File: src/rtl/dmem_arbiter.sv
// Two-port arbiter/sequencer for the single-ported synchronous data memory.
// Port 0 has fixed priority; a starvation counter forces port 1 after STARVE_MAX losses.
module dmem_arbiter #(
    parameter int AW         = 7,
    parameter int DW         = 32,
    parameter int RD_LAT     = 1,
    parameter int STARVE_MAX = 4
) (
    input  logic          clk,
    input  logic          rst_n,
    input  logic          p0_req,
    input  logic          p0_we,
    input  logic [AW-1:0] p0_addr,
    input  logic [DW-1:0] p0_wdata,
    input  logic          p1_req,
    input  logic          p1_we,
    input  logic [AW-1:0] p1_addr,
    input  logic [DW-1:0] p1_wdata,
    output logic          p0_gnt,
    output logic          p1_gnt,
    output logic          p0_done,
    output logic          p1_done,
    output logic [DW-1:0] p0_rdata,
    output logic [DW-1:0] p1_rdata,
    output logic          busy,
    output logic          CEN,
    output logic          WEN,
    output logic          OEN,
    output logic [AW-1:0] A,
    output logic [DW-1:0] Data2Mem,
    input  logic [DW-1:0] ReadDataMem
);

    localparam int SCW = $clog2(STARVE_MAX + 1);

    typedef enum logic [1:0] {IDLE, CMD, WAIT} state_t;

    state_t           r_state, w_stateNext;
    logic             r_owner, w_ownerNext;
    logic             r_we, w_weNext;
    logic [AW-1:0]    r_addr, w_addrNext;
    logic [DW-1:0]    r_wdata, w_wdataNext;
    logic [2:0]       r_latCnt, w_latCntNext;
    logic [SCW-1:0]   r_starveCnt, w_starveNext;
    logic             r_p0Gnt, r_p1Gnt, r_p0Done, r_p1Done;
    logic             w_p0GntNext, w_p1GntNext, w_p0DoneNext, w_p1DoneNext;
    logic             w_cap0, w_cap1;
    logic [DW-1:0]    r_p0Rdata, r_p1Rdata;
    logic             r_busy;
    logic             r_cen, r_wen, r_oen;
    logic             w_cenNext, w_wenNext, w_oenNext;
    logic             w_p1Win;

    assign w_p1Win = p1_req && (!p0_req || (r_starveCnt == SCW'(STARVE_MAX)));

    // Every strobe and pulse is computed for the coming state so the outputs are pure registers.
    always_comb begin
        w_stateNext  = r_state;
        w_ownerNext  = r_owner;
        w_weNext     = r_we;
        w_addrNext   = r_addr;
        w_wdataNext  = r_wdata;
        w_latCntNext = r_latCnt;
        w_starveNext = r_starveCnt;
        w_p0GntNext  = 1'b0;
        w_p1GntNext  = 1'b0;
        w_p0DoneNext = 1'b0;
        w_p1DoneNext = 1'b0;
        w_cap0       = 1'b0;
        w_cap1       = 1'b0;
        w_cenNext    = 1'b1;
        w_wenNext    = 1'b1;
        w_oenNext    = 1'b1;
        case (r_state)
            IDLE: begin
                if (!p1_req) begin
                    w_starveNext = '0;
                end
                if (p0_req || p1_req) begin
                    w_stateNext = CMD;
                    w_ownerNext = w_p1Win;
                    w_weNext    = w_p1Win ? p1_we    : p0_we;
                    w_addrNext  = w_p1Win ? p1_addr  : p0_addr;
                    w_wdataNext = w_p1Win ? p1_wdata : p0_wdata;
                    w_p0GntNext = !w_p1Win;
                    w_p1GntNext = w_p1Win;
                    w_cenNext   = 1'b0;
                    w_wenNext   = !w_weNext;
                    w_oenNext   = w_weNext;
                    if (w_p1Win) begin
                        w_starveNext = '0;
                    end else if (p1_req && (r_starveCnt != SCW'(STARVE_MAX))) begin
                        w_starveNext = r_starveCnt + 1'b1;
                    end
                end
            end
            CMD: begin
                if (r_we) begin
                    w_stateNext  = IDLE;
                    w_p0DoneNext = !r_owner;
                    w_p1DoneNext = r_owner;
                end else begin
                    w_stateNext  = WAIT;
                    w_latCntNext = '0;
                    w_oenNext    = 1'b0;
                end
            end
            WAIT: begin
                if (r_latCnt == 3'(RD_LAT - 1)) begin
                    w_stateNext  = IDLE;
                    w_p0DoneNext = !r_owner;
                    w_p1DoneNext = r_owner;
                    w_cap0       = !r_owner;
                    w_cap1       = r_owner;
                end else begin
                    w_latCntNext = r_latCnt + 3'd1;
                    w_oenNext    = 1'b0;
                end
            end
            default: w_stateNext = IDLE;
        endcase
    end

    // Reset abandons any in-flight access and releases the strobes at once.
    always_ff @(posedge clk or negedge rst_n) begin
        if (!rst_n) begin
            r_state     <= IDLE;
            r_owner     <= 1'b0;
            r_we        <= 1'b0;
            r_addr      <= '0;
            r_wdata     <= '0;
            r_latCnt    <= '0;
            r_starveCnt <= '0;
            r_p0Gnt     <= 1'b0;
            r_p1Gnt     <= 1'b0;
            r_p0Done    <= 1'b0;
            r_p1Done    <= 1'b0;
            r_p0Rdata   <= '0;
            r_p1Rdata   <= '0;
            r_busy      <= 1'b0;
            r_cen       <= 1'b1;
            r_wen       <= 1'b1;
            r_oen       <= 1'b1;
        end else begin
            r_state     <= w_stateNext;
            r_owner     <= w_ownerNext;
            r_we        <= w_weNext;
            r_addr      <= w_addrNext;
            r_wdata     <= w_wdataNext;
            r_latCnt    <= w_latCntNext;
            r_starveCnt <= w_starveNext;
            r_p0Gnt     <= w_p0GntNext;
            r_p1Gnt     <= w_p1GntNext;
            r_p0Done    <= w_p0DoneNext;
            r_p1Done    <= w_p1DoneNext;
            r_busy      <= (w_stateNext != IDLE);
            r_cen       <= w_cenNext;
            r_wen       <= w_wenNext;
            r_oen       <= w_oenNext;
            if (w_cap0) begin
                r_p0Rdata <= ReadDataMem;
            end
            if (w_cap1) begin
                r_p1Rdata <= ReadDataMem;
            end
        end
    end

    assign p0_gnt   = r_p0Gnt;
    assign p1_gnt   = r_p1Gnt;
    assign p0_done  = r_p0Done;
    assign p1_done  = r_p1Done;
    assign p0_rdata = r_p0Rdata;
    assign p1_rdata = r_p1Rdata;
    assign busy     = r_busy;
    assign CEN      = r_cen;
    assign WEN      = r_wen;
    assign OEN      = r_oen;
    assign A        = r_addr;
    assign Data2Mem = r_wdata;

endmodule

File: config.mk
export PLATFORM = ihp-sg13g2
export DESIGN_NAME = dmem_arbiter
export DESIGN_NICKNAME = d
export VERILOG_FILES = /design/src/rtl/dmem_arbiter.sv
export SDC_FILE = /design/constraint.sdc
export NUM_CORES = 1
export LEC_CHECK = 0
export BUFFER_PORTS_ARGS = -buffer_cell sg13g2_buf_1
export CAP_MARGIN = 20
export CORE_MARGIN = 18
export CORE_UTILIZATION = 45
export CTS_CLUSTER_SIZE = 5
export DETAILED_ROUTE_END_ITERATION = 10
export GPL_TIMING_DRIVEN = 0
export PLACE_DENSITY = 0.75
export SLEW_MARGIN = 30
export SYNTH_ARGS = -nofsm -noshare
export SYNTH_HDL_FRONTEND = slang
export SYNTH_SLANG_ARGS = --single-unit
File: constraint.sdc
create_clock -name clk -period 1.3 [get_ports clk]
set_input_delay 0 -clock clk [delete_from_list [all_inputs] [get_ports clk]]
set_output_delay 0 -clock clk [all_outputs]
set_load 0.05 [all_outputs]
==> impl_results.md, run 1 <==
* Hpwl dp at ~19000 µm
* Least-Margin Pin Slew at between 0.2 and 0.3 ns
* Pre-antenna DRT Iters at 5
* Reg2reg setup slack at around 0.063 ns
* Worst clock skew at between 0.008 and 0.009 ns
* Avg Cell Area, Syn at 21.6 µm²
* Final core utilization at 72.0%
* Total GRT Usage at a little under an eighth
* VDD IR max at roughly 0.015 V
* Sw Share at 34.2%
* WP data arrival at 1.47 ns
* Routed wire length at 29500 µm
* Reg2Reg Depth at 7
* Number of max-fanout violations in the final report at 1
* Sequential share of the synthesized area at between 60% and 70%
* Die Width at 181 µm
* Placed insts at 706
* Post-Syn Area at 9420 µm²
* Slew HR at about nine tenths
* Die area at 32700 µm²
* Synthesized flop and latch total at around 120
* Total congestion overflow at 0
* HP Class: in2async
* Worst-path clk slew at around 0.020 ns
* Port Buffers at 226
* CTS buffer count at ~50
* Core box area at a little over 20000 µm²
* Pins Over Slew Limit at 0
* CTS tree: done
* Crit-path max FO at 8
* Fin nets at a little under 1000
* Via-to-Cell Ratio at ~6
* Ys Warns at 1
* H-tree levels at 5
* WP data required at approximately 1.5 ns
* Startpoint types: flop
* CP startpoint: r_latCnt[2]
* P_sw at roughly 6.9 mW
* Vias in the first global route at roughly 5400
* Row count at 38
* Placer Congestion at ~0.61
* Max-cap violations at 0
* Tap Count at 0
* Mapped Nets at 552
* Non-filler instance count after layout at between 800 and 900
* TritonCTS Sinks at ~120
* Min Tclk post-route at around 1.2 ns
* Largest net degree at the start of global routing at 17
* Endpoint class of the critical path: flop
* Total Power at 20.2 mW
* Wire length per cell at ~33 µm
* # setup viols final at 0
* Skew-Pair Late Insertion Delay at 0.37 ns
* Clock share of power at 25.5%
* Die height at 181 µm
* Clk root buf: buf_8
* Power Density at approximately 1400 nW/µm²
* R2R Path Start: r_latCnt[2]
* Initial antenna violation count at 0
* Post-Synthesis Cells at approximately 440
* Routed Antenna Nets at 0
* Gate power share at 34.1%
* Share of cells above drive strength 1 at 10.4%
* Vias post-DR at approximately 5300
* Starting density of the core at 45.6%
* F_max at ~800 MHz
* TNS Setup at 0 ns
* Internal Power at between 10 and 15 mW
* Remaining DRCs at 0
* Final period utilization at between 90% and 100%
* Clock buffer depth at 3
* I/O pin count at 227
* WHS at approximately 0.12 ns
* Seq pwr share at between 40% and 50%
* CP Class: reg2reg
* Status: finished with violations
* Number of diodes at 0
* Fin. Hold Viols at 0
* RSZ-0062 raised after global routing: no
* Worst setup path end: p0_rdata[14]
* Failing checks: max-fanout violations
* Total leakage power at about 530 nW
* FF-to-FF End: p0_rdata[14]
* Initial DRC count at 330
* Synthesis-to-layout area growth at 58.1%
* Yosys cell types at 26
* First-pass GRT wire length at 43600 µm
registers in the layout (all words and copies together) (netlist names):
name and cells:
Data2Mem 32, p0_rdata 32, p1_rdata 32, A 7, r_latCnt 3, r_starveCnt 3
r_state 2, CEN 1, OEN 1, WEN 1, busy 1, p0_done 1
p0_gnt 1, p1_done 1, p1_gnt 1, r_owner 1, r_we 1
worst min path at each step:
stage | from | end | cells past startpoint
after floorplan | rst_n | A[0] | 0
after global placement | p0_wdata[5] | Data2Mem[5] | 3
after detailed placement | p0_wdata[30] | Data2Mem[30] | 3
after CTS | rst_n | p0_rdata[26] | 3
after global routing | rst_n | p0_rdata[26] | 3
final | rst_n | p0_rdata[26] | 3
per-layer routing:
layer / track usage, % / routed length (µm) / vias up
Metal5: 0 / 0 / -
Metal4: 1.52 / 2040 / 0
Metal3: 17.0 / 12100 / 265
Metal2: 31.3 / 15300 / 2527
Metal1: - / - / 2488
critical path: stages, from the launching register on:
cell	delay, ns
dfrbpq_1	0.21
nor3_2	0.13
and2_2	0.14
nor2b_2	0.12
buf_8	0.11
buf_16	0.08
buf_4	0.12
mux2_1	0.20
power by group through the flow:
stage	Clock (mW)	Combinational, mW	Sequential [mW]
floorplan	0	2.03	10.7
global placement	0	6.19	8.09
detailed placement	0	6.49	8.11
CTS	5.15	6.77	8.12
global route	5.38	7.25	8.29
finish	5.15	6.90	8.17
Yosys cell counts:
cell type,instances,area share (%)
a21o_1,3,0.40
a22oi_1,40,4.6
a21oi_2,1,0.15
o21ai_1,32,3.1
a221oi_1,3,0.46
nor3_1,2,0.19
buf_1,10,0.77
or4_1,1,0.15
nand2_1,20,1.5
dfrbpq_1,121,63
buf_8,4,1.0
nor4_1,1,0.12
nand2_2,2,0.23
inv_1,49,2.8
buf_16,3,1.4
buf_2,9,0.87
and2_2,1,0.12
mux2_1,64,12
nand2b_1,5,0.48
nor2b_2,3,0.40
a21oi_1,21,2.0
nor2b_1,3,0.29
and2_1,27,2.6
or2_1,2,0.19
nor3_2,1,0.17
nor2_1,8,0.62
layout make-up:
cell class / instances / area (µm²)
clock buffer: 49 / 1500
clock inverter: 7 / 38.1
sequential: 121 / 5930
inverter: 49 / 267
timing repair buffer: 390 / 3920
fill: 792 / 5790
buffer: 26 / 386
multi-input combinational: 240 / 2850
cell usage in the layout (no fill, tap or decap), types with 20 or more instances in the layout:
master         instances
buf_1                270
dfrbpq_1             119
nand2_1               20
dlygate4sd3_1        114
mux2_1                64
buf_2                 20
o21ai_1               32
and2_1                27
buf_8                 37
inv_1                 56
a21oi_1               21
a22oi_1               40
logic make-up after synthesis:
| group | share of synthesized area (%) |
|---|---|
| DFF | 62.9 |
| AOI/OAI and AO/OA | 10.7 |
| and+or+nand+nor | 7.11 |
| buffers and inverters | 6.91 |
| muxes | 12.3 |
metrics by stage:
step                      worst slack (ns)  instance area, µm²
final                               0.0632               14900
after global routing               0.00334               14900
after CTS                          0.00318               14800
after detailed placement            -0.175               11400
after global placement               -1.66               11100
after floorplan                      0.237                9420
timing repair:
| item | in CTS | in global routing |
|---|---|---|
| pin swaps | 0 | 1 |
| endpoints found under the setup margin | 64 | 82 |
| resized for setup | 10 | 14 |
| setup buffers | 1 | 5 |
| cloned | 0 | 0 |
| hold endpoints to repair | 108 | 0 |
| hold buffers | 114 | 0 |
No activity file was read; power rests on OpenSTA's default activity.
==> inputs of run 2 (changes only) <==
--- a/config.mk
+++ b/config.mk
@@ -7,12 +7,14 @@
 export LEC_CHECK = 0
 export BUFFER_PORTS_ARGS = -buffer_cell sg13g2_buf_1
 export CAP_MARGIN = 20
+export CELL_PAD_IN_SITES_DETAIL_PLACEMENT = 0
+export CELL_PAD_IN_SITES_GLOBAL_PLACEMENT = 1
 export CORE_MARGIN = 18
-export CORE_UTILIZATION = 45
+export CORE_UTILIZATION = 39
 export CTS_CLUSTER_SIZE = 5
 export DETAILED_ROUTE_END_ITERATION = 10
 export GPL_TIMING_DRIVEN = 0
-export PLACE_DENSITY = 0.75
+export PLACE_DENSITY_LB_ADDON = 0.1
 export SLEW_MARGIN = 30
 export SYNTH_ARGS = -nofsm -noshare
 export SYNTH_HDL_FRONTEND = slang
==> run 2 against run 1 <==
Net effect:
- clock-buffer cell count unchanged
- core utilization fell by 8.4 points
- flip-flop and latch count did not move
- combinational power shrank 1%
- cell area barely moved
- largest power group unchanged
- worst setup slack got worse by 0.022 ns
- global-route usage down 2.0 points
- largest cell class unchanged
- power fell by 1.2%
- the flow still finishes with violations (max-fanout violations)
- critical path depth is 1 lower
- sequential share of layout area hardly changed
- hold slack worse by 0.085 ns
- register-to-register slack got worse by 0.02 ns
==> impl_results.md, run 2 (same netlist as run 1, synthesis figures left out) <==
* Status: finished with violations
* Failing checks: max-fanout violations
* Total congestion overflow at 0
* Placer Congestion at between 0.5 and 0.6
* Number of max-fanout violations in the final report at 1
* Total leakage power at between 600 and 700 nW
* Skew-Pair Late Insertion Delay at between 0.3 and 0.4 ns
* Fin. Hold Viols at 0
* WHS at between 0.03 and 0.04 ns
* Critical-path cell list: nor3_2, and2_2, nand2_2, buf_8, buf_1, mux2_1
* Wire length per cell at 30.5 µm
* CTS tree: done
* Initial antenna violation count at 0
* Total Power at ~20 mW
* Slowest stage cell on the critical path: dfrbpq_1
* RSZ-0062 raised after global routing: yes
* Core box area at around 23000 µm²
* Post-placement cell area at roughly 11000 µm²
* Clock buffer depth at 3
* Via-to-Cell Ratio at between 5 and 6
* Multi-input gate area at 2840 µm²
* Starting density of the core at about two fifths
* Endpoint class of the critical path: flop
* Clock share of power at between 20% and 30%
* Worst clock skew at ~0.017 ns
* WP data arrival at 1.51 ns
* TNS Setup at 0 ns
* I/O pin count at 227
* Storage cell area at about 5900 µm²
* CP Depth at 6
* Seq pwr share at approximately two fifths
* Design area at around 15000 µm²
* Commonest cells after routing, fill and taps aside: 270 x buf_1, 120 x dfrbpq_1, 114 x dlygate4sd3_1
* Worst-path clk slew at approximately 0.020 ns
* H-tree levels at 5
* Row count at 40
* Critical path's top delay family: simple AND/OR/NAND/NOR gates
* Largest net degree at the start of global routing at 17
* Pins Over Slew Limit at 0
* Critical path buffer and inverter count at 2
* # setup viols final at 0
* Vias in the first global route at between 5000 and 6000
* CP Class: reg2reg
* Startpoint types: flop
* Hpwl dp at 19500 µm
* Placed insts at slightly above 700
* Fin nets at 995
* Slowest stage delay, CP at ~0.21 ns
* P_sw at 6.66 mW
* Total GRT Usage at under 10%
* First-pass GRT wire length at slightly above 40000 µm
* Pre-antenna DRT Iters at 4
* Vias post-DR at approximately 5000
* Clk root buf: buf_8
* Max-cap violations at 0
* Die area at 36600 µm²
* Final setup margin at just over 0.04 ns
* TritonCTS Sinks at between 100 and 150
* Reg2Reg Depth at 6
* Routed wire length at roughly 27000 µm
* Gate power share at 34.1%
* Least-Margin Pin Slew at about 0.26 ns
* Remaining DRCs at 0
* Fill cell count at 1089
* Share of cells above drive strength 1 at between 10% and 20%
* Non-filler instance count after layout at 884
* Number of diodes at 0
* Sw Share at ~33%
* Final period utilization at 96.9%
* Internal Power at about 13 mW
* Power Density at 1340 nW/µm²
* HP Class: in2async
* Port Buffers at between 200 and 250
* Die Width at ~190 µm
* Die height at roughly 190 µm
* Initial DRC count at ~260
* Post-Place Worst Slack at -0.153 ns
* Final core utilization at 63.6%
* Synthesis-to-layout area growth at 58.1%
* F_max at ~790 MHz
* Tap Count at 0
* WP data required at 1.56 ns
* Routed Antenna Nets at 0
* Slew HR at between 80% and 90%
* VDD IR max at 0.0131 V
* Crit-path max FO at 8
* CTS buffer count at between 40 and 50
* Commonest non-fill, non-tap cell in the layout: buf_1
* Min Tclk post-route at approximately 1.3 ns
## run 2: changes by cell type in the layout (fill, tap and decap cells not counted), sizes merged
cell	previous run	this run
buf	351	353
## run 2: worst register-to-register path, delay by kind of cell, from the launching register on
kind                   cells  stage delay [ns]
AND/OR/NAND/NOR            3             0.44
buffers and inverters      2             0.32
flip-flops                 1             0.21
multiplexers               1             0.18
## run 2: worst paths after layout
path                              start           end  slack, ns
setup / recovery            r_latCnt[0]   p1_rdata[7]       0.04
hold / removal                    rst_n    r_state[0]       0.03
setup reg to reg            r_latCnt[0]   p1_rdata[7]       0.04
hold reg to reg            Data2Mem[31]  Data2Mem[31]       0.29
max in group asynchronous         rst_n  p0_rdata[28]       0.51
min in group clk            p0_wdata[6]   Data2Mem[6]       0.18
## run 2: final cells by class
cell class / count / share of cell area (%)
multi-input cells: 240 / 19.1
clock buffers: 49 / 10.1
flip-flops and latches: 121 / 39.8
plain buffers: 26 / 2.61
repair buffers: 392 / 26.4
clock inverters: 7 / 0.256
inverters: 49 / 1.79
## run 2: layer usage
metal	GRT usage [%]	routed length [µm]	vias up
Metal5	0	0	-
Metal4	0.122	442	0
Metal3	16.2	12500	68
Metal2	24.2	14100	2360
Metal1	-	-	2489
## run 2: what timing repair did
| action | 4_1_cts | 5_1_grt |
|---|---|---|
| endpoints found under the hold margin | 108 | 0 |
| pin swaps | 1 | 1 |
| setup endpoints to repair | 73 | 40 |
| hold buffers | 114 | 0 |
| resized for setup | 10 | 13 |
| setup buffers | 2 | 6 |
## run 2: power by group through the flow
stage	combinational, mW	sequential [mW]	clock (mW)
finish	6.81	8.08	5.08
global route	7.25	8.21	5.35
CTS	6.76	8.08	5.13
detailed placement	6.49	8.09	0
global placement	6.31	8.10	0
floorplan	2.03	10.7	0
==> inputs of run 3 (changes only) <==
--- a/config.mk
+++ b/config.mk
@@ -10,7 +10,8 @@
 export CELL_PAD_IN_SITES_DETAIL_PLACEMENT = 0
 export CELL_PAD_IN_SITES_GLOBAL_PLACEMENT = 1
 export CORE_MARGIN = 18
-export CORE_UTILIZATION = 39
+export CORE_UTILIZATION = 40
+export CTS_BUF_LIST = sg13g2_buf_2 sg13g2_buf_4 sg13g2_buf_8
 export CTS_CLUSTER_SIZE = 5
 export DETAILED_ROUTE_END_ITERATION = 10
 export GPL_TIMING_DRIVEN = 0
==> run 3 against run 2 <==
Net effect:
- the run still ends with max-fanout violations unresolved
- combinational power increased by 0.6%
- non-clock buffer count grew 2
- die area is 2.0% lower
- cell area decreased by 2.2%
- flip-flop and latch count is the same
- sequential share of layout area is 0.90 points higher
- critical path depth rose by 1
- sequential power about the same
==> impl_results.md, run 3 (same netlist as run 1, synthesis figures left out) <==
* First-pass GRT wire length at slightly above 40000 µm
* Skew-Pair Late Insertion Delay at roughly 0.3 ns
* Non-filler instance count after layout at just under 900
* Die area at around 36000 µm²
* HP Class: in2reg
* Wire length per cell at around 30 µm
* Total GRT Usage at between 10% and 20%
* Synthesis-to-layout area growth at 54.7%
* I/O pin count at 227
* Number of diodes at 0
* Placer Congestion at around 0.6
* Slowest stage cell on the critical path: dfrbpq_1
* Placed insts at 705
* Worst clock skew at roughly 0.0056 ns
* Critical path buffer and inverter count at 3
* Tap Count at 0
* Routed wire length at 27000 µm
* TritonCTS Sinks at 121
* Reg2reg setup slack at 0.06 ns
* Pre-antenna DRT Iters at 4
* Power Density at between 1000 and 1500 nW/µm²
* Fill cell count at between 1000 and 1500
* Failing checks: max-fanout violations
* Remaining DRCs at 0
* Port Buffers at 226
* Slowest stage delay, CP at 0.21 ns
* Reg2Reg Depth at 7
* Worst Hold Launch: p1_req
* FF-to-FF End: p1_rdata[23]
* Clock share of power at around a fifth
* CTS tree: done
* Crit-path max FO at 8
* Max-cap violations at 0
* Total Power at approximately 19 mW
* Storage cell area at roughly 5900 µm²
* Via-to-Cell Ratio at between 5 and 6
* Core box area at approximately 23000 µm²
* Die height at approximately 190 µm
* Final period utilization at between 90% and 100%
* Vias in the first global route at roughly 5400
* Total congestion overflow at 0
* Number of max-fanout violations in the final report at 1
* Die Width at around 190 µm
* R2R Path Start: r_latCnt[2]
* Sw Share at approximately 34%
* F_max at between 800 and 900 MHz
* Routed Antenna Nets at 0
* Min Tclk post-route at 1.24 ns
* H-tree levels at 5
* Startpoint types: flop
* Share of cells above drive strength 1 at around a tenth
* Worst-path clk slew at approximately 0.020 ns
* Slew HR at approximately nine tenths
* Row count at 40
* Clk root buf: buf_8
* Endpoint class of the critical path: flop
* WP data required at around 1.5 ns
* Multi-input gate area at ~2900 µm²
* Total leakage power at between 600 and 700 nW
* Critical-path cell list: nor3_2, and2_2, nand2_2, buf_8, buf_8, buf_1, mux2_1
* CP Class: reg2reg
* Largest net degree at the start of global routing at 17
* Starting density of the core at between 40% and 50%
* Commonest non-fill, non-tap cell in the layout: buf_1
* P_sw at about 6.5 mW
* Least-Margin Pin Slew at around 0.27 ns
* VDD IR max at between 0.01 and 0.015 V
* Fin. Hold Viols at 0
* WP data arrival at ~1.4 ns
* Seq pwr share at between 40 and 50%
* Worst Hold End: r_starveCnt[0]
* Most frequent CP cell: buf_8
* Hold depth at 4
* # setup viols final at 0
* Initial DRC count at 218
* CTS buffer count at just under 50
* Hpwl dp at roughly 20000 µm
* Fin nets at around 1000
* Internal Power at roughly 12 mW
* Status: finished with violations
* Critical path's top delay family: buffers and inverters
* Clock buffer depth at 3
* Commonest cells after routing, fill and taps aside: 275 x buf_1, 119 x dfrbpq_1, 112 x dlygate4sd3_1
* Gate power share at ~36%
* Vias post-DR at 4880
* Initial antenna violation count at 0
* Pins Over Slew Limit at 0
## run 3: cell types whose count changed in the layout (fill, tap and decap cells not counted), sizes merged
cell and change:
buf +4, dlygate4sd3 -2
## run 3: worst max path at each step
stage	end	cells after the start	start	slack, ns
final	p1_rdata[23]	7	r_latCnt[2]	0.06
after floorplan	p0_rdata[0]	6	r_state[1]	0.24
after global placement	p1_rdata[2]	1	rst_n	-1.89
after detailed placement	p0_rdata[16]	7	r_state[1]	-0.17
after global routing	A[5]	7	r_starveCnt[2]	-0.01
after CTS	p0_rdata[29]	7	r_latCnt[0]	0.01
## run 3: metrics by stage
step	area (µm²)	hold WS, ns	TNS, ns	setup slack [ns]	utilization, %
after global routing	14600	0.0349	-0.0272	-0.00953	63.0
after global placement	11100	0.166	-221.12	-1.89	47.8
final	14600	0.0315	0	0.0599	63.0
after CTS	14500	0.0161	0	0.00959	62.5
after detailed placement	11400	0.172	-7.81	-0.166	49.1
after floorplan	9420	0.0970	0	0.237	-
## run 3: layout make-up
type / count / area share (%)
Clock inverter: 7 / 0.261
Timing Repair Buffer: 394 / 27.1
Multi-Input combinational cell: 240 / 19.6
Clock buffer: 49 / 7.93
Buffer: 26 / 2.64
Sequential cell: 121 / 40.7
Inverter: 49 / 1.83
## run 3: timing repair
| item | in CTS | in global routing |
|---|---|---|
| hold buffers | 112 | 0 |
| hold endpoints to repair | 106 | 0 |
| pin swaps | 0 | 2 |
| setup buffers | 6 | 7 |
| resized for setup | 8 | 16 |
| setup endpoints to repair | 73 | 84 |
## run 3: power groups by stage
| stage | Sequential [mW] | Clock [mW] | Combinational (mW) |
|---|---|---|---|
| after CTS | 8.06 | 4.09 | 6.80 |
| after global placement | 8.08 | 0 | 6.33 |
| after floorplan | 10.7 | 0 | 2.03 |
| after detailed placement | 8.08 | 0 | 6.53 |
| after global routing | 8.20 | 4.29 | 7.28 |
| final | 8.07 | 4.05 | 6.85 |
## run 3: per-layer routing
metal	global-route usage, %	wire [µm]
Metal2	24.1	13500
Metal3	17.0	12900
Metal4	0.0996	546
Metal5	0	0
## run 3: tightest hold or removal path, cell delays in order
cell and delay (ns):
buf_1 0.08, nand2_1 0.09, or4_1 0.10, o21ai_1 0.04
